Note: the PDK is modified. The flow below ran on ASAP7 with modified .lib files, in which the cells' delays, pin capacitances and power were randomly rescaled. The results are therefore not those of the original ASAP7. The other PDK files (.lef, .gds, wire RC) are unchanged.

### config.mk
export PLATFORM = asap7
export DESIGN_NAME = qosc_monitor
export DESIGN_NICKNAME = d
export VERILOG_FILES = /design/src/rtl/qosc_monitor.sv
export SDC_FILE = /design/constraint.sdc
export NUM_CORES = 1
export LEC_CHECK = 0
export BUFFER_PORTS_ARGS = -buffer_cell BUFx2_ASAP7_75t_R
export CAP_MARGIN = 20
export CELL_PAD_IN_SITES_DETAIL_PLACEMENT = 1
export CELL_PAD_IN_SITES_GLOBAL_PLACEMENT = 2
export CORE_UTILIZATION = 38
export CORNER = TC
export DETAILED_ROUTE_END_ITERATION = 16
export GPL_ROUTABILITY_DRIVEN = 0
export GPL_TIMING_DRIVEN = 1
export PLACE_DENSITY_LB_ADDON = 0.15
export SYNTH_ARGS = -nofsm -noshare
export SYNTH_HDL_FRONTEND = slang
export SYNTH_SLANG_ARGS = --single-unit
export TC_NLDM_LIB_FILES = /design/modified/asap7sc7p5t_AO_RVT_TT_nldm_211120.lib /design/modified/asap7sc7p5t_INVBUF_RVT_TT_nldm_220122.lib /design/modified/asap7sc7p5t_OA_RVT_TT_nldm_211120.lib /design/modified/asap7sc7p5t_SIMPLE_RVT_TT_nldm_211120.lib /design/modified/asap7sc7p5t_SEQ_RVT_TT_nldm_220123.lib
### constraint.sdc
# times in ps, capacitances in fF
create_clock -name clk -period 910 [get_ports clk]
set_clock_uncertainty 15 [all_clocks]
set_input_delay 91 -clock clk [delete_from_list [all_inputs] [get_ports clk]]
set_output_delay 91 -clock clk [all_outputs]
set_load 2 [all_outputs]
### src/rtl/qosc_monitor.sv
// rtl/qosc_monitor.sv - receive-side checker for the quadrature oscillator sample stream
// Optional feature macro: QOSC_MON_POWER_ERR_EN (builds the power - target_power subtractor)
// Accepts one (re, im) sample per handshake, squares both parts bit-serially into
// power = re^2 + im^2, tracks the phasor quadrant and measures samples per revolution.
module qosc_monitor #(
  parameter int W      = 8,
  parameter int PCNT_W = 16
) (
  input  logic              clk,
  input  logic              rst,
  input  logic              s_valid,
  output logic              s_ready,
  input  logic [W-1:0]      s_re,
  input  logic [W-1:0]      s_im,
  input  logic [2*W-1:0]    target_power,
  output logic [2*W-1:0]    power,
  output logic              power_valid,
  output logic [1:0]        quadrant,
  output logic [PCNT_W-1:0] period,
  output logic              period_valid,
  output logic              dir,
  output logic              err_skip,
  output logic              err_ovf,
  output logic [2*W:0]      power_err
);

  localparam int BC_W = (W > 1) ? $clog2(W) : 1;
  localparam logic [BC_W-1:0]   BIT_LAST = BC_W'(W - 1);
  localparam logic [PCNT_W-1:0] CNT_MAX  = '1;

  typedef enum logic [1:0] {
    S_IDLE  = 2'd0,
    S_SQ_RE = 2'd1,
    S_SQ_IM = 2'd2,
    S_DONE  = 2'd3
  } state_t;

  state_t r_state;
  state_t w_state_next;

  // squarer datapath
  logic [2*W-1:0] r_acc;
  logic [2*W-1:0] r_mcand;
  logic [W-1:0]   r_mplier;
  logic [W-1:0]   r_im_abs;
  logic [BC_W-1:0] r_bitcnt;
  logic [2*W-1:0] r_power;

  // quadrant / revolution tracking
  logic [1:0]        r_quadrant;
  logic [PCNT_W-1:0] r_count;
  logic              r_armed;
  logic [PCNT_W-1:0] r_period;
  logic              r_period_valid;
  logic              r_dir;
  logic              r_err_skip;
  logic              r_err_ovf;

  logic              w_transfer;
  logic              w_bit_last;
  logic [W-1:0]      w_re_abs;
  logic [W-1:0]      w_im_abs;
  logic [2*W-1:0]    w_acc_next;
  logic [1:0]        w_quad;
  logic              w_bnd_ccw;
  logic              w_bnd_cw;
  logic              w_skip;
  logic [PCNT_W-1:0] w_count_inc;
  logic              w_count_sat;

  // magnitude of a signed sample; the most negative value maps onto 2^(W-1) unsigned
  assign w_re_abs = s_re[W-1] ? (~s_re + 1'b1) : s_re;
  assign w_im_abs = s_im[W-1] ? (~s_im + 1'b1) : s_im;

  assign w_transfer = s_valid && s_ready;
  assign w_bit_last = (r_bitcnt == BIT_LAST);
  assign w_acc_next = r_acc + (r_mplier[0] ? r_mcand : '0);

  // quadrant code: {im negative, re and im signs differ}
  assign w_quad      = {s_im[W-1], s_im[W-1] ^ s_re[W-1]};
  assign w_bnd_ccw   = (r_quadrant == 2'd3) && (w_quad == 2'd0);
  assign w_bnd_cw    = (r_quadrant == 2'd0) && (w_quad == 2'd3);
  assign w_skip      = ((r_quadrant ^ w_quad) == 2'b10);
  assign w_count_inc = r_count + PCNT_W'(1);
  assign w_count_sat = (r_count == CNT_MAX);

  // state register
  always_ff @(posedge clk) begin
    if (rst) begin
      r_state <= S_IDLE;
    end else begin
      r_state <= w_state_next;
    end
  end

  // next state and handshake/strobe outputs; DONE also accepts the next sample
  always_comb begin
    w_state_next = r_state;
    s_ready      = 1'b0;
    power_valid  = 1'b0;
    case (r_state)
      S_IDLE: begin
        s_ready = 1'b1;
        if (s_valid) begin
          w_state_next = S_SQ_RE;
        end
      end
      S_SQ_RE: begin
        if (w_bit_last) begin
          w_state_next = S_SQ_IM;
        end
      end
      S_SQ_IM: begin
        if (w_bit_last) begin
          w_state_next = S_DONE;
        end
      end
      S_DONE: begin
        s_ready     = 1'b1;
        power_valid = 1'b1;
        w_state_next = s_valid ? S_SQ_RE : S_IDLE;
      end
      default: begin
        w_state_next = S_IDLE;
      end
    endcase
  end

  // shift-add squarer: one multiplier bit per cycle, LSB first, re^2 then im^2 into one accumulator
  always_ff @(posedge clk) begin
    if (rst) begin
      r_acc    <= '0;
      r_mcand  <= '0;
      r_mplier <= '0;
      r_im_abs <= '0;
      r_bitcnt <= '0;
      r_power  <= '0;
    end else if (w_transfer) begin
      r_acc    <= '0;
      r_mcand  <= {{W{1'b0}}, w_re_abs};
      r_mplier <= w_re_abs;
      r_im_abs <= w_im_abs;
      r_bitcnt <= '0;
    end else if (r_state == S_SQ_RE || r_state == S_SQ_IM) begin
      r_acc <= w_acc_next;
      if (w_bit_last) begin
        r_bitcnt <= '0;
        r_mcand  <= {{W{1'b0}}, r_im_abs};
        r_mplier <= r_im_abs;
        if (r_state == S_SQ_IM) begin
          r_power <= w_acc_next;
        end
      end else begin
        r_bitcnt <= r_bitcnt + BC_W'(1);
        r_mcand  <= r_mcand << 1;
        r_mplier <= r_mplier >> 1;
      end
    end
  end

  // quadrant, skip detection and revolution period measurement at each transfer
  always_ff @(posedge clk) begin
    if (rst) begin
      r_quadrant     <= 2'd0;
      r_count        <= '0;
      r_armed        <= 1'b0;
      r_period       <= '0;
      r_period_valid <= 1'b0;
      r_dir          <= 1'b0;
      r_err_skip     <= 1'b0;
      r_err_ovf      <= 1'b0;
    end else begin
      r_period_valid <= 1'b0;
      if (w_transfer) begin
        r_quadrant <= w_quad;
        if (w_skip) begin
          r_err_skip <= 1'b1;
        end
        if (w_bnd_ccw || w_bnd_cw) begin
          r_count <= '0;
          r_armed <= 1'b1;
          if (r_armed) begin
            // the boundary sample itself belongs to the revolution it closes
            r_period       <= w_count_sat ? CNT_MAX : w_count_inc;
            r_period_valid <= 1'b1;
            r_dir          <= w_bnd_cw;
          end
        end else if (!w_count_sat) begin
          r_count <= w_count_inc;
          if (w_count_inc == CNT_MAX) begin
            r_err_ovf <= 1'b1;
          end
        end
      end
    end
  end

`ifdef QOSC_MON_POWER_ERR_EN
  logic [2*W:0] r_power_err;

  // signed deviation from the expected power, loaded alongside power
  always_ff @(posedge clk) begin
    if (rst) begin
      r_power_err <= '0;
    end else if (r_state == S_SQ_IM && w_bit_last) begin
      r_power_err <= {1'b0, w_acc_next} - {1'b0, target_power};
    end
  end

  assign power_err = r_power_err;
`else
  logic w_unused_target;

  assign w_unused_target = ^target_power;
  assign power_err       = '0;
`endif

  assign power        = r_power;
  assign quadrant     = r_quadrant;
  assign period       = r_period;
  assign period_valid = r_period_valid;
  assign dir          = r_dir;
  assign err_skip     = r_err_skip;
  assign err_ovf      = r_err_ovf;

endmodule
### asap7_excerpts/config.mk
# Excerpt of asap7/config.mk
# A value set with ?= is a default, which the design's own settings replace.
export DONT_USE_CELLS          = *x1p*_ASAP7* *xp*_ASAP7*
export DONT_USE_CELLS          += SDF* ICG*
export IO_PLACER_H             ?= M4
export IO_PLACER_V             ?= M5
export MIN_ROUTING_LAYER       ?= M2
export MIN_CLK_ROUTING_LAYER   ?= M4
export MAX_ROUTING_LAYER       ?= M7
### asap7_excerpts/tech.lef
# Excerpt of asap7/lef/asap7_tech_1x_201209.lef
LAYER M1
  TYPE ROUTING ;
  DIRECTION VERTICAL ;
  PITCH 0.036 ;
  WIDTH 0.018 ;
END M1
LAYER M2
  TYPE ROUTING ;
  DIRECTION HORIZONTAL ;
  WIDTH 0.018 ;
  PITCH 0.045 0.036 ;
END M2
LAYER M3
  TYPE ROUTING ;
  DIRECTION VERTICAL ;
  PITCH 0.036 ;
  WIDTH 0.018 ;
END M3
LAYER M4
  TYPE ROUTING ;
  DIRECTION HORIZONTAL ;
  PITCH 0.048 ;
  WIDTH 0.024 ;
END M4
LAYER M5
  TYPE ROUTING ;
  DIRECTION VERTICAL ;
  PITCH 0.048 ;
  WIDTH 0.024 ;
END M5
LAYER M6
  TYPE ROUTING ;
  DIRECTION HORIZONTAL ;
  PITCH 0.064 ;
  WIDTH 0.032 ;
END M6
LAYER M7
  TYPE ROUTING ;
  DIRECTION VERTICAL ;
  PITCH 0.064 ;
  WIDTH 0.032 ;
  TYPE ROUTING ;
  DIRECTION VERTICAL ;
END M7
# Excerpt of asap7/lef/asap7sc7p5t_28_R_1x_220121a.lef
SITE asap7sc7p5t
  CLASS CORE ;
  SIZE 0.054 BY 0.270 ;
END asap7sc7p5t
### asap7_excerpts/setRC.tcl
# Excerpt of asap7/setRC.tcl
# Resistance in kohm and capacitance in fF, per um of wire. Final timing uses extracted values instead.
set_layer_rc -layer M2 -resistance 4.62311E-02 -capacitance 1.84542E-01
set_layer_rc -layer M3 -resistance 3.63251E-02 -capacitance 1.53955E-01
set_layer_rc -layer M4 -resistance 2.03083E-02 -capacitance 1.89434E-01
set_layer_rc -layer M5 -resistance 1.93005E-02 -capacitance 1.71593E-01
set_layer_rc -layer M6 -resistance 1.18619E-02 -capacitance 1.76146E-01
set_layer_rc -layer M7 -resistance 1.25311E-02 -capacitance 1.47030E-01
set_wire_rc -signal -resistance 3.23151E-02 -capacitance 1.73323E-01
set_wire_rc -clock -resistance 5.13971E-02 -capacitance 1.44549E-01
### asap7_excerpts/modified/cells.lib
/* Modified .lib (not the original ASAP7 values) */
/* An excerpt, not the whole library; the values are the modified ones that the flow read. It holds,
   for a selection of cell families, the type with the most instances after synthesis. Some cells of
   the worst setup path after layout are included. Some of that path's arcs have their delay table,
   with only the index points near the path's slews and loads. Of an arc's conditions, only those
   that set its delay on the path are kept. The other tables are samples, cut to their first index
   points. All files have the units and conditions of the first. Everything else is left out. */
/* /design/modified/asap7sc7p5t_AO_RVT_TT_nldm_211120.lib (modified) */
library (asap7sc7p5t_AO_RVT_TT_nldm_211120) {
  delay_model : table_lookup;
  capacitive_load_unit (1,ff);
  leakage_power_unit : "1pW";
  time_unit : "1ps";
  voltage_unit : "1V";
  input_threshold_pct_fall : 50;
  input_threshold_pct_rise : 50;
  nom_voltage : 0.7;
  output_threshold_pct_fall : 50;
  output_threshold_pct_rise : 50;
  slew_lower_threshold_pct_fall : 10;
  slew_lower_threshold_pct_rise : 10;
  slew_upper_threshold_pct_fall : 90;
  slew_upper_threshold_pct_rise : 90;
  lu_table_template (delay_template_7x7_x1) {
    variable_1 : input_net_transition;
    variable_2 : total_output_net_capacitance;
  }
  cell (AO21x1_ASAP7_75t_R) {
    area : 0.08748;
    leakage_power () {
      value : 109.2;
    }
    pin (Y) {
      direction : output;
      function : "(A1 * A2) + (B)";
      max_capacitance : 46.08;
      timing () {
        related_pin : "A2";
        timing_sense : positive_unate;
        timing_type : combinational;
        cell_rise (delay_template_7x7_x1) {
          index_1 ("80, 160, 320");
          index_2 ("0.72, 1.44, 2.88");
          values ( \
            "47.4131, 52.6768, 62.1221", \
            "58.615, 64.0574, 73.5737", \
            "72.8298, 79.0089, 88.8357" \
          );
        }
      }
    }
    pin (A1) {
      direction : input;
      capacitance : 0.761754;
    }
    pin (A2) {
      direction : input;
      capacitance : 0.780927;
    }
    pin (B) {
      direction : input;
      capacitance : 0.78191;
    }
  }
}
/* /design/modified/asap7sc7p5t_INVBUF_RVT_TT_nldm_220122.lib (modified) */
library (asap7sc7p5t_INVBUF_RVT_TT_nldm_211120) {
  lu_table_template (delay_template_7x7_x1) {
    variable_1 : input_net_transition;
    variable_2 : total_output_net_capacitance;
  }
  power_lut_template (power_template_7x7_x1) {
    variable_1 : input_transition_time;
    variable_2 : total_output_net_capacitance;
  }
  cell (BUFx2_ASAP7_75t_R) {
    area : 0.0729;
    leakage_power () {
      value : 113.234;
    }
    pin (Y) {
      direction : output;
      function : "A";
      max_capacitance : 92.16;
      internal_power () {
        related_pin : "A";
        rise_power (power_template_7x7_x1) {
          index_1 ("5, 10");
          index_2 ("1.44, 2.88, 5.76");
          values ( \
            "0.116441, 0.12201, 0.127038", \
            "0.113999, 0.119105, 0.1248" \
          );
        }
      }
    }
    pin (A) {
      direction : input;
      capacitance : 0.721277;
    }
  }
  cell (BUFx3_ASAP7_75t_R) {
    area : 0.08748;
    pin (Y) {
      direction : output;
      function : "A";
      max_capacitance : 92.16;
      timing () {
        related_pin : "A";
        timing_sense : positive_unate;
        timing_type : combinational;
        cell_rise (delay_template_7x7_x1) {
          index_1 ("40, 80, 160");
          index_2 ("11.52, 23.04, 46.08, 92.16");
          values ( \
            "48.6759, 67.2502, 104.03, 177.814", \
            "57.4299, 76.0388, 112.903, 186.747", \
            "69.3169, 87.8619, 124.856, 199.007" \
          );
        }
      }
    }
    pin (A) {
      direction : input;
      capacitance : 0.849947;
    }
  }
  cell (INVx1_ASAP7_75t_R) {
    area : 0.04374;
    leakage_power () {
      value : 32.23;
    }
    pin (Y) {
      direction : output;
      function : "!A";
      max_capacitance : 46.08;
      timing () {
        related_pin : "A";
        timing_sense : negative_unate;
        timing_type : combinational;
        cell_fall (delay_template_7x7_x1) {
          index_1 ("160, 320");
          index_2 ("1.44, 2.88, 5.76");
          values ( \
            "29.677, 42.1472, 60.5419", \
            "38.474, 55.6558, 81.0619" \
          );
        }
      }
    }
    pin (A) {
      direction : input;
      capacitance : 0.768711;
    }
  }
}
/* /design/modified/asap7sc7p5t_OA_RVT_TT_nldm_211120.lib (modified) */
library (asap7sc7p5t_OA_RVT_TT_nldm_211120) {
  lu_table_template (delay_template_7x7_x1) {
    variable_1 : input_net_transition;
    variable_2 : total_output_net_capacitance;
  }
  cell (OA211x2_ASAP7_75t_R) {
    area : 0.11664;
    leakage_power () {
      value : 133.095;
    }
    pin (Y) {
      direction : output;
      function : "(A1 * B * C) + (A2 * B * C)";
      max_capacitance : 92.16;
      timing () {
        related_pin : "A1";
        timing_sense : positive_unate;
        timing_type : combinational;
        cell_rise (delay_template_7x7_x1) {
          index_1 ("5, 10, 20");
          index_2 ("1.44, 2.88");
          values ( \
            "36.7294, 42.5747", \
            "38.6966, 44.5492", \
            "43.0178, 48.8493" \
          );
        }
      }
    }
    pin (A1) {
      direction : input;
      capacitance : 0.644281;
    }
    pin (A2) {
      direction : input;
      capacitance : 0.682319;
    }
    pin (B) {
      direction : input;
      capacitance : 0.519832;
    }
    pin (C) {
      direction : input;
      capacitance : 0.533879;
    }
  }
}
/* /design/modified/asap7sc7p5t_SIMPLE_RVT_TT_nldm_211120.lib (modified) */
library (asap7sc7p5t_SIMPLE_RVT_TT_nldm_211120) {
  lu_table_template (delay_template_7x7_x1) {
    variable_1 : input_net_transition;
    variable_2 : total_output_net_capacitance;
  }
  power_lut_template (power_template_7x7_x1) {
    variable_1 : input_transition_time;
    variable_2 : total_output_net_capacitance;
  }
  cell (AND2x2_ASAP7_75t_R) {
    area : 0.08748;
    leakage_power () {
      value : 85.378;
    }
    pin (Y) {
      direction : output;
      function : "(A * B)";
      max_capacitance : 92.16;
      timing () {
        related_pin : "B";
        timing_sense : positive_unate;
        timing_type : combinational;
        cell_rise (delay_template_7x7_x1) {
          index_1 ("10, 20, 40");
          index_2 ("1.44, 2.88");
          values ( \
            "26.0921, 30.5628", \
            "29.8717, 34.3094", \
            "36.1901, 40.7364" \
          );
        }
      }
    }
    pin (A) {
      direction : input;
      capacitance : 0.594491;
    }
    pin (B) {
      direction : input;
      capacitance : 0.647376;
    }
  }
  cell (MAJx2_ASAP7_75t_R) {
    area : 0.13122;
    leakage_power () {
      value : 98.3205;
    }
    pin (Y) {
      direction : output;
      function : "(A * B) + (A * C) + (B * C)";
      max_capacitance : 92.16;
      timing () {
        related_pin : "A";
        timing_sense : positive_unate;
        timing_type : combinational;
        cell_rise (delay_template_7x7_x1) {
          index_1 ("5, 10");
          index_2 ("1.44, 2.88, 5.76");
          values ( \
            "30.311, 35.6896, 44.8221", \
            "32.3744, 37.7423, 46.8743" \
          );
        }
      }
    }
    pin (A) {
      direction : input;
      capacitance : 0.693237;
    }
    pin (B) {
      direction : input;
      capacitance : 1.30814;
    }
    pin (C) {
      direction : input;
      capacitance : 1.11245;
    }
  }
  cell (NAND2x1_ASAP7_75t_R) {
    area : 0.08748;
    leakage_power () {
      value : 57.4784;
    }
    pin (Y) {
      direction : output;
      function : "(!A) + (!B)";
      max_capacitance : 46.08;
      timing () {
        related_pin : "B";
        timing_sense : negative_unate;
        timing_type : combinational;
        cell_rise (delay_template_7x7_x1) {
          index_1 ("40, 80");
          index_2 ("2.88, 5.76");
          values ( \
            "32.8748, 45.9978", \
            "44.7546, 61.4708" \
          );
        }
      }
    }
    pin (A) {
      direction : input;
      capacitance : 1.27734;
    }
    pin (B) {
      direction : input;
      capacitance : 1.27753;
    }
  }
  cell (NOR2x1_ASAP7_75t_R) {
    area : 0.08748;
    leakage_power () {
      value : 38.5695;
    }
    pin (Y) {
      direction : output;
      function : "(!A * !B)";
      max_capacitance : 46.08;
      timing () {
        related_pin : "A";
        timing_sense : negative_unate;
        timing_type : combinational;
        cell_rise (delay_template_7x7_x1) {
          index_1 ("5, 10");
          index_2 ("0.72, 1.44, 2.88");
          values ( \
            "13.1995, 17.1897, 25.0504", \
            "15.338, 19.3596, 27.2612" \
          );
        }
      }
    }
    pin (A) {
      direction : input;
      capacitance : 1.43194;
    }
    pin (B) {
      direction : input;
      capacitance : 1.45457;
    }
  }
  cell (OR3x1_ASAP7_75t_R) {
    area : 0.08748;
    leakage_power () {
      value : 73.102;
    }
    pin (Y) {
      direction : output;
      function : "(A) + (B) + (C)";
      max_capacitance : 46.08;
      timing () {
        related_pin : "B";
        timing_sense : positive_unate;
        timing_type : combinational;
        cell_rise (delay_template_7x7_x1) {
          index_1 ("40, 80, 160, 320");
          index_2 ("11.52, 23.04, 46.08");
          values ( \
            "99.0767, 167.195, 303.265", \
            "107.587, 175.785, 311.787", \
            "118.431, 186.901, 323.118", \
            "131.337, 199.61, 336.671" \
          );
        }
      }
    }
    pin (A) {
      direction : input;
      capacitance : 0.597424;
    }
    pin (B) {
      direction : input;
      capacitance : 0.558593;
    }
    pin (C) {
      direction : input;
      capacitance : 0.558881;
    }
  }
  cell (TIELOx1_ASAP7_75t_R) {
    area : 0.04374;
    leakage_power () {
      value : 0.894019;
    }
    pin (L) {
      direction : output;
      function : "0";
    }
  }
  cell (XNOR2x2_ASAP7_75t_R) {
    area : 0.16038;
    leakage_power () {
      value : 165.576;
    }
    pin (Y) {
      direction : output;
      function : "(A * B) + (!A * !B)";
      max_capacitance : 92.16;
      internal_power () {
        related_pin : "B";
        when : "!A";
        rise_power (power_template_7x7_x1) {
          index_1 ("5, 10, 20");
          index_2 ("1.44, 2.88, 5.76");
          values ( \
            "0.421134, 0.427875, 0.434499", \
            "0.41773, 0.424191, 0.430572", \
            "0.412716, 0.419177, 0.425921" \
          );
        }
      }
    }
    pin (A) {
      direction : input;
      capacitance : 1.06992;
    }
    pin (B) {
      direction : input;
      capacitance : 1.03438;
    }
  }
  cell (XOR2x2_ASAP7_75t_R) {
    area : 0.16038;
    pin (Y) {
      direction : output;
      function : "(A * !B) + (!A * B)";
      max_capacitance : 92.16;
      timing () {
        related_pin : "B";
        timing_sense : negative_unate;
        timing_type : combinational;
        when : "A";
        cell_rise (delay_template_7x7_x1) {
          index_1 ("40, 80, 160");
          index_2 ("23.04, 46.08");
          values ( \
            "117.216, 177.477", \
            "128.302, 188.567", \
            "144.169, 204.537" \
          );
        }
      }
    }
    pin (A) {
      direction : input;
      capacitance : 1.01292;
    }
    pin (B) {
      direction : input;
      capacitance : 1.06923;
    }
  }
}
/* /design/modified/asap7sc7p5t_SEQ_RVT_TT_nldm_220123.lib (modified) */
library (asap7sc7p5t_SEQ_RVT_TT_nldm_220123) {
  lu_table_template (delay_template_7x7) {
    variable_1 : input_net_transition;
    variable_2 : total_output_net_capacitance;
  }
  power_lut_template (passive_power_template_7x1) {
    variable_1 : input_transition_time;
  }
  cell (DFFHQNx1_ASAP7_75t_R) {
    area : 0.2916;
    leakage_power () {
      value : 165.411;
    }
    pin (QN) {
      direction : output;
      function : "IQN";
      max_capacitance : 46.08;
      timing () {
        related_pin : "CLK";
        timing_sense : non_unate;
        timing_type : rising_edge;
        cell_fall (delay_template_7x7) {
          index_1 ("20, 40, 80");
          index_2 ("5.76, 11.52, 23.04");
          values ( \
            "92.4248, 117.392, 163.569", \
            "99.2369, 124.222, 170.387", \
            "108.613, 133.588, 179.753" \
          );
        }
      }
    }
    pin (CLK) {
      direction : input;
      capacitance : 0.655136;
      internal_power () {
        when : "(!D * !QN)";
        fall_power (passive_power_template_7x1) {
          index_1 ("5, 10, 20");
          values ( \
            "0.487761, 0.484844, 0.47983" \
          );
        }
      }
    }
    pin (D) {
      direction : input;
      capacitance : 0.771174;
    }
    ff (IQN,IQNN) {
      clocked_on : "CLK";
      next_state : "!D";
    }
  }
}
Results with the modified .lib:
# Word-level counts from Yosys, hierarchy flattened
# Cells that the tools add are included.
# classes
bitwise	7
muxes	21
n_reduce_logical	19
n_div	0
add_sub_neg	5
mul	0
n_eq_ne	13
order_cmp	0
shifts	0
# op_table
op	n
$mux 16	5
$mux 8	7
$eq 16x16->1 const B	2
$add 16x1->16 const B	1
$add 16x16->16	1
$add 8x1->8 const B	2
$not 8->8	2
$eq 2x2->1 const B	5
$pmux 2 s4	1
$reduce_and 4->1	2
$logic_not 2->1	3
$mux 2	3
$ne 2x2->1 const B	3
$reduce_and 2->1	3
$reduce_and 3->1	2
$mux 1	4
$reduce_or 2->1	2
$add 3x1->3 const B	1
$eq 3x3->1 const B	1
$logic_and 1x1->1	3
$mux 3	1
$not 1->1	3
$reduce_or 3->1	1
$eq 2x1->1 const B	1
5 further kinds	6
# word_totals
latch_bits	0
ram_bits	0
inputBits	35
register_bits	108
romBits	0
out_inout_bits	57
elab_cells	81
n_memories	0

# Longest topological paths before layout
# logic_depth
word_depth	6
depth_mapped	13
mapped_depth_nobuf	8

# Worst setup path after synthesis
# OpenSTA, ideal clock, no wires.
# synth_path
path_kind	reg2reg
start	register r_mplier[0]
end	register r_acc[12]
path_buffers	5
path_stages_with_launch	14
setup_ps	10.4
required_time_ps	884.6
period_less_slack_ps	793.3
t_arrival_ps	767.8
setup_slack_ps	116.7
cell_sequence	DFFHQNx1 -> BUFx3 -> BUFx3 -> BUFx3 -> BUFx2 -> BUFx2 -> OR3x1 -> FAx1 -> OA211x2 -> OR4x1 -> AO21x1 -> AO21x1 -> AND5x1 -> OR4x1
# synth_via
elab_chain_cells	2
# synth_rtl
element	line_no	source
start, declared	44	logic [W-1:0] r_mplier;
start signal, assigned	141	r_mplier <= w_re_abs;
start signal, assigned	149	r_mplier <= r_im_abs;
start signal, assigned	156	r_mplier <= r_mplier >> 1;
$mux 16	77	assign w_acc_next = r_acc + (r_mplier[0] ? r_mcand : '0);
$add 16x16->16	77	
end signal, assigned	145	r_acc <= w_acc_next;
end, declared	42	logic [2*W-1:0] r_acc;
# Every way passes these cells.
# A chain may end at the register's enable or synchronous reset.

# Worst setup path after layout
# layout_path
start	register r_state[1]
end	register r_dir, in the netlist dir
# layout_via
elab_chain_cells	5
elab_cells_between_ends	6
cone_classes	eq/ne: 1; mux: 1; reduce/logical: 4
# layout_rtl
element	line_no	source
start, declared	38	state_t r_state;
start signal, assigned	92	r_state <= w_state_next;
$eq 2x2->1 / $logic_not 2->1 (equally long branches)	101	case (r_state)
$reduce_or 2->1 (no line) *	-	
$mux 1 *	101	
$logic_and 1x1->1 *	75	assign w_transfer = s_valid && s_ready;
$reduce_and 3->1 (no line) *	-	
end signal, assigned	186	r_dir <= w_bnd_cw;
end, declared	55	logic r_dir;
# Mark *: on every way between the ends. The rest lies on a longest branch, timed or not.

# Use of the excerpt's cells after synthesis
# synth_cell_usage
cell_type	n	total_area_um2
DFFHQNx1	108	31.493
INVx1	92	4.024
BUFx2	64	4.666
AND2x2	49	4.287
XNOR2x2	44	7.057
AO21x1	40	3.499
NAND2x1	37	3.237
NOR2x1	31	2.712
OR3x1	31	2.712
OA211x2	27	3.149
XOR2x2	18	2.887
MAJx2	7	0.919
BUFx3	4	0.350
TIELOx1	1	0.044
other types (23)	231	27.338
total	784	98.371

# Cell delays on the worst setup path of the routed design
# Extracted parasitics: loads include the wires, and delays are computed at the effective capacitance, not at the whole load.
# layout_path_start
path_kind	reg2reg
launch_clock_arrival_ps	95.4
# layout_path_arcs
cell_type	arc	edges	wire_delay_in_ps	input_slew_ps	load_fF	cell_delay_ps
DFFHQNx1	CLK to QN	rise to fall	0.0	54.0	8.26	113.0
XOR2x2	B to Y	fall to rise	0.8	87.4	34.06	155.6
INVx1	A to Y	rise to fall	2.2	216.6	2.20	40.2
NAND2x1	B to Y	fall to rise	0.1	51.6	4.76	45.3
BUFx3	A to Y	rise to rise	0.4	61.3	27.66	74.1
OR3x1	B to Y	rise to rise	2.3	113.1	15.87	134.0
AO21x1	A2 to Y	rise to rise	1.5	227.2	0.74	64.7
AND2x2	B to Y	rise to rise	0.1	24.0	0.84	29.3
# layout_capture
t_arrival_ps	759.1
required_time_ps	974.3
setup_slack_ps	215.2

Results with the modified .lib:
==> impl_results.md <==
- Synth Cell Area: 98.37 um^2
- Maximum clock rate: about 1400 MHz
- Hold crit path type: in2reg
- Max Slew Vio Count: 0
- CP bufs+invs: 2
- # rows: 59
- Final ANT Viol Nets: 0
- Slew HR: 0.1496
- Worst skew pair latency: 96 ps
- Total Routed Length: just over 2000 um
- Pin count of the biggest net entering global routing: 48
- Final hold vios: 0
- Via density: 7.332
- TritonCTS Buffers: 9
- Status: finished clean
- Via count: between 6000 and 7000
- Power Density: 2581 nW/um^2
- Min-delay src: s_im[0]
- Ports: 92
- Overall global routing resource usage: 0.07639
- RSZ-0062 raised after global routing: false
- Total gr overflow: 0
- Syn Area/Cell: about 0.13 um^2
- CP delay by family, top: simple AND/OR/NAND/NOR gates
- Fin crit share: 0.7635
- Place WS: 219.0 ps
- Vias in the first global route: approximately 6600
- Worst-Margin Slew: between 200 and 300 ps
- Clk sinks: between 100 and 150
- Reg2reg start: r_state[1]
- Count of port buffers added during placement: 58
- R2r setup slk: ~220 ps
- First-pass GRT wire length: 3268 um
- Max-Cap Viols: 0
- Die footprint: 327.2 um^2
- Inst Count DP: 915
- Min cycle time layout: approximately 690 ps
- Cts hold-fix bufs: 0
- Drt first-iter violations: 96
- Power, Total: 273.4 uW
- Final std cells w/o fill: 931
- Die height: 18.09 um
- CP Class: reg2reg
- WL/cell: 2.199 um
- # diodes: 0
- Worst Setup End Kind: flip-flop
- Post-CTS Setup Repair Bufs: 0
- Peak supply drop: 0.7649 mV
- Number of synthesized register bits: 108
- CTS tree: built
- CP peak stage delay: between 150 and 200 ps
- Gate Count Post-Synth: 784
- Post_cts resized: 0
- Critical Path, Cell by Cell: XOR2x2 > INVx1 > NAND2x1 > BUFx3 > OR3x1 > AO21x1 > AND2x2
- Leak: 0.07283 uW
- Clock-pin slew on the worst setup and hold paths: 55 ps
- TritonRoute pass-1 iters: 3
- Starting density of the core: 0.3850
- Drc violations: 0
- Max Root-Sink Buffers: 2
- Final setup viols: 0
- CORE AREA: 255.5 um^2
- Post-synthesis sequential area ratio: 0.3201
- CP Launch Point: r_state[1]
- Number of synthesis warnings: 1
- Layout area overhead: 7.678%
- Layout cell share with drive strength beyond 1: 0.3727
- Min Hold Slack: ~23 ps
- Setup crit start kind: flip-flop
- Final nets: 844
- Setup TNS: 0 ps
- CP max stage cell: XOR2x2
- WP data arrival: roughly 760 ps
- Max Fanout on Critical Path: 28
- DIE WIDTH: 18.09 um
- Unique masters post-synth: 37
- Fillers: ~1600
- Worst path required time: around 1000 ps
- Root Buffer: BUFx4
- H-tree Lvls: 3
- Detail Placement HPWL: 1474 um
- Final WS setup: 215.2 ps
worst register-to-register path, stage delays in order (launching register included):
cell	delay, ps
DFFHQNx1	113
XOR2x2	156
INVx1	42
NAND2x1	45
BUFx3	74
OR3x1	136
AO21x1	66
AND2x2	29
registers in the layout (all words and copies together) (netlist names), 3 cells and up:
signal	flops
power	16
r_im_abs	8
r_acc	16
r_bitcnt	3
r_count	16
r_mcand	16
period	16
r_mplier	8
stage by stage:
stage          cell area, um^2  utilization
2_1_floorplan            99.07            -
3_3_place_gp             102.4       0.4007
3_5_place_dp             102.4       0.4007
4_1_cts                  105.9       0.4146
5_1_grt                  105.9       0.4146
6_report                 105.9       0.4146
report_power, final:
group | total, uW | switching (uW) | internal (uW)
logic | 38.4 | 25.4 | 13.0
registers | 129 | 6.05 | 123
clock network | 106 | 74.9 | 31.3
metal layers:
metal  up-vias  wire (um)  global-route usage
M3         216       1001              0.1571
M4          56        102             0.01686
M7           -          0                   0
M6           0          0                   0
M1        2707          -                   -
M5           0         50             0.01631
M2        3847        893              0.1809
cell type report:
class	count	area (um^2)	share of cell area
Tap cell	118	3.441	0.03248
Inverter	92	4.039	0.03813
Sequential cell	108	31.51	0.2975
Clock buffer	11	1.793	0.01693
Multi-Input combinational cell	515	57.80	0.5456
Tie cell	17	0.7436	0.007020
Timing Repair Buffer	65	4.855	0.04584
Clock inverter	5	1.750	0.01652
cells in the final DEF (no fill, tap or decap), types with 2 or more instances in the layout:
cell            n
DFFHQNx1      107
INVx1          91
BUFx2          57
AND2x2         49
XNOR2x2        44
AO21x1         40
NAND2x1        37
AOI21x1        33
OR3x1          31
NOR2x1         31
OR2x2          30
OA211x2        27
OA22x2         24
AND3x1         24
AO221x1        20
XOR2x2         18
OAI22x1        17
TIELOx1        17
OA21x2         16
OR4x1          15
AO32x1         10
OAI21x1         9
BUFx4           9
BUFx3           8
MAJx2           7
AND4x1          6
NAND3x1         5
OR5x1           5
AND5x1          5
OR3x2           2
AOI22x1         2
AO22x1          2
CKINVDCx6p67    2
BUFx24          2
logic make-up after synthesis:
family          synth area share
flops                     0.3201
buf+inv                  0.09189
simple gates              0.2251
other cells            0.0004446
fa+ha+maj                0.01141
compound gates            0.2499
xor+xnor                  0.1011
worst paths after layout:
check | end | depth (start not counted)
max | dir | 7
min | r_im_abs[0] | 2
max reg2reg | dir | 7
min reg2reg | err_skip | 1
cells in the mapped netlist:
cell type | n | area share
AND4x1 | 6 | 0.0062
AND5x1 | 5 | 0.0059
AOI21x1 | 33 | 0.039
OR3x1 | 31 | 0.028
NOR3x1 | 1 | 0.0016
OAI21x1 | 9 | 0.011
OR5x1 | 5 | 0.0059
INVx1 | 92 | 0.041
OA211x2 | 27 | 0.032
AND2x2 | 49 | 0.044
BUFx2 | 64 | 0.047
BUFx3 | 4 | 0.0036
NAND3x1 | 5 | 0.0082
FAx1 | 1 | 0.0021
AOI211x1 | 1 | 0.0018
OR4x1 | 15 | 0.016
AO211x2 | 1 | 0.0024
AOI22x1 | 2 | 0.0030
AND3x1 | 24 | 0.021
NAND2x1 | 37 | 0.033
OR2x2 | 30 | 0.027
XNOR2x2 | 44 | 0.072
XOR2x2 | 18 | 0.029
AO221x1 | 20 | 0.030
TIELOx1 | 1 | 0.00044
AO32x1 | 10 | 0.012
AO21x1 | 40 | 0.036
OA33x2 | 1 | 0.0015
MAJx2 | 7 | 0.0093
AO22x1 | 2 | 0.0027
AO31x2 | 1 | 0.0024
OAI22x1 | 17 | 0.025
OA22x2 | 24 | 0.036
OA21x2 | 16 | 0.017
DFFHQNx1 | 108 | 0.32
NOR2x1 | 31 | 0.028
OR3x2 | 2 | 0.0021
No activity file was read; power rests on OpenSTA's default activity.
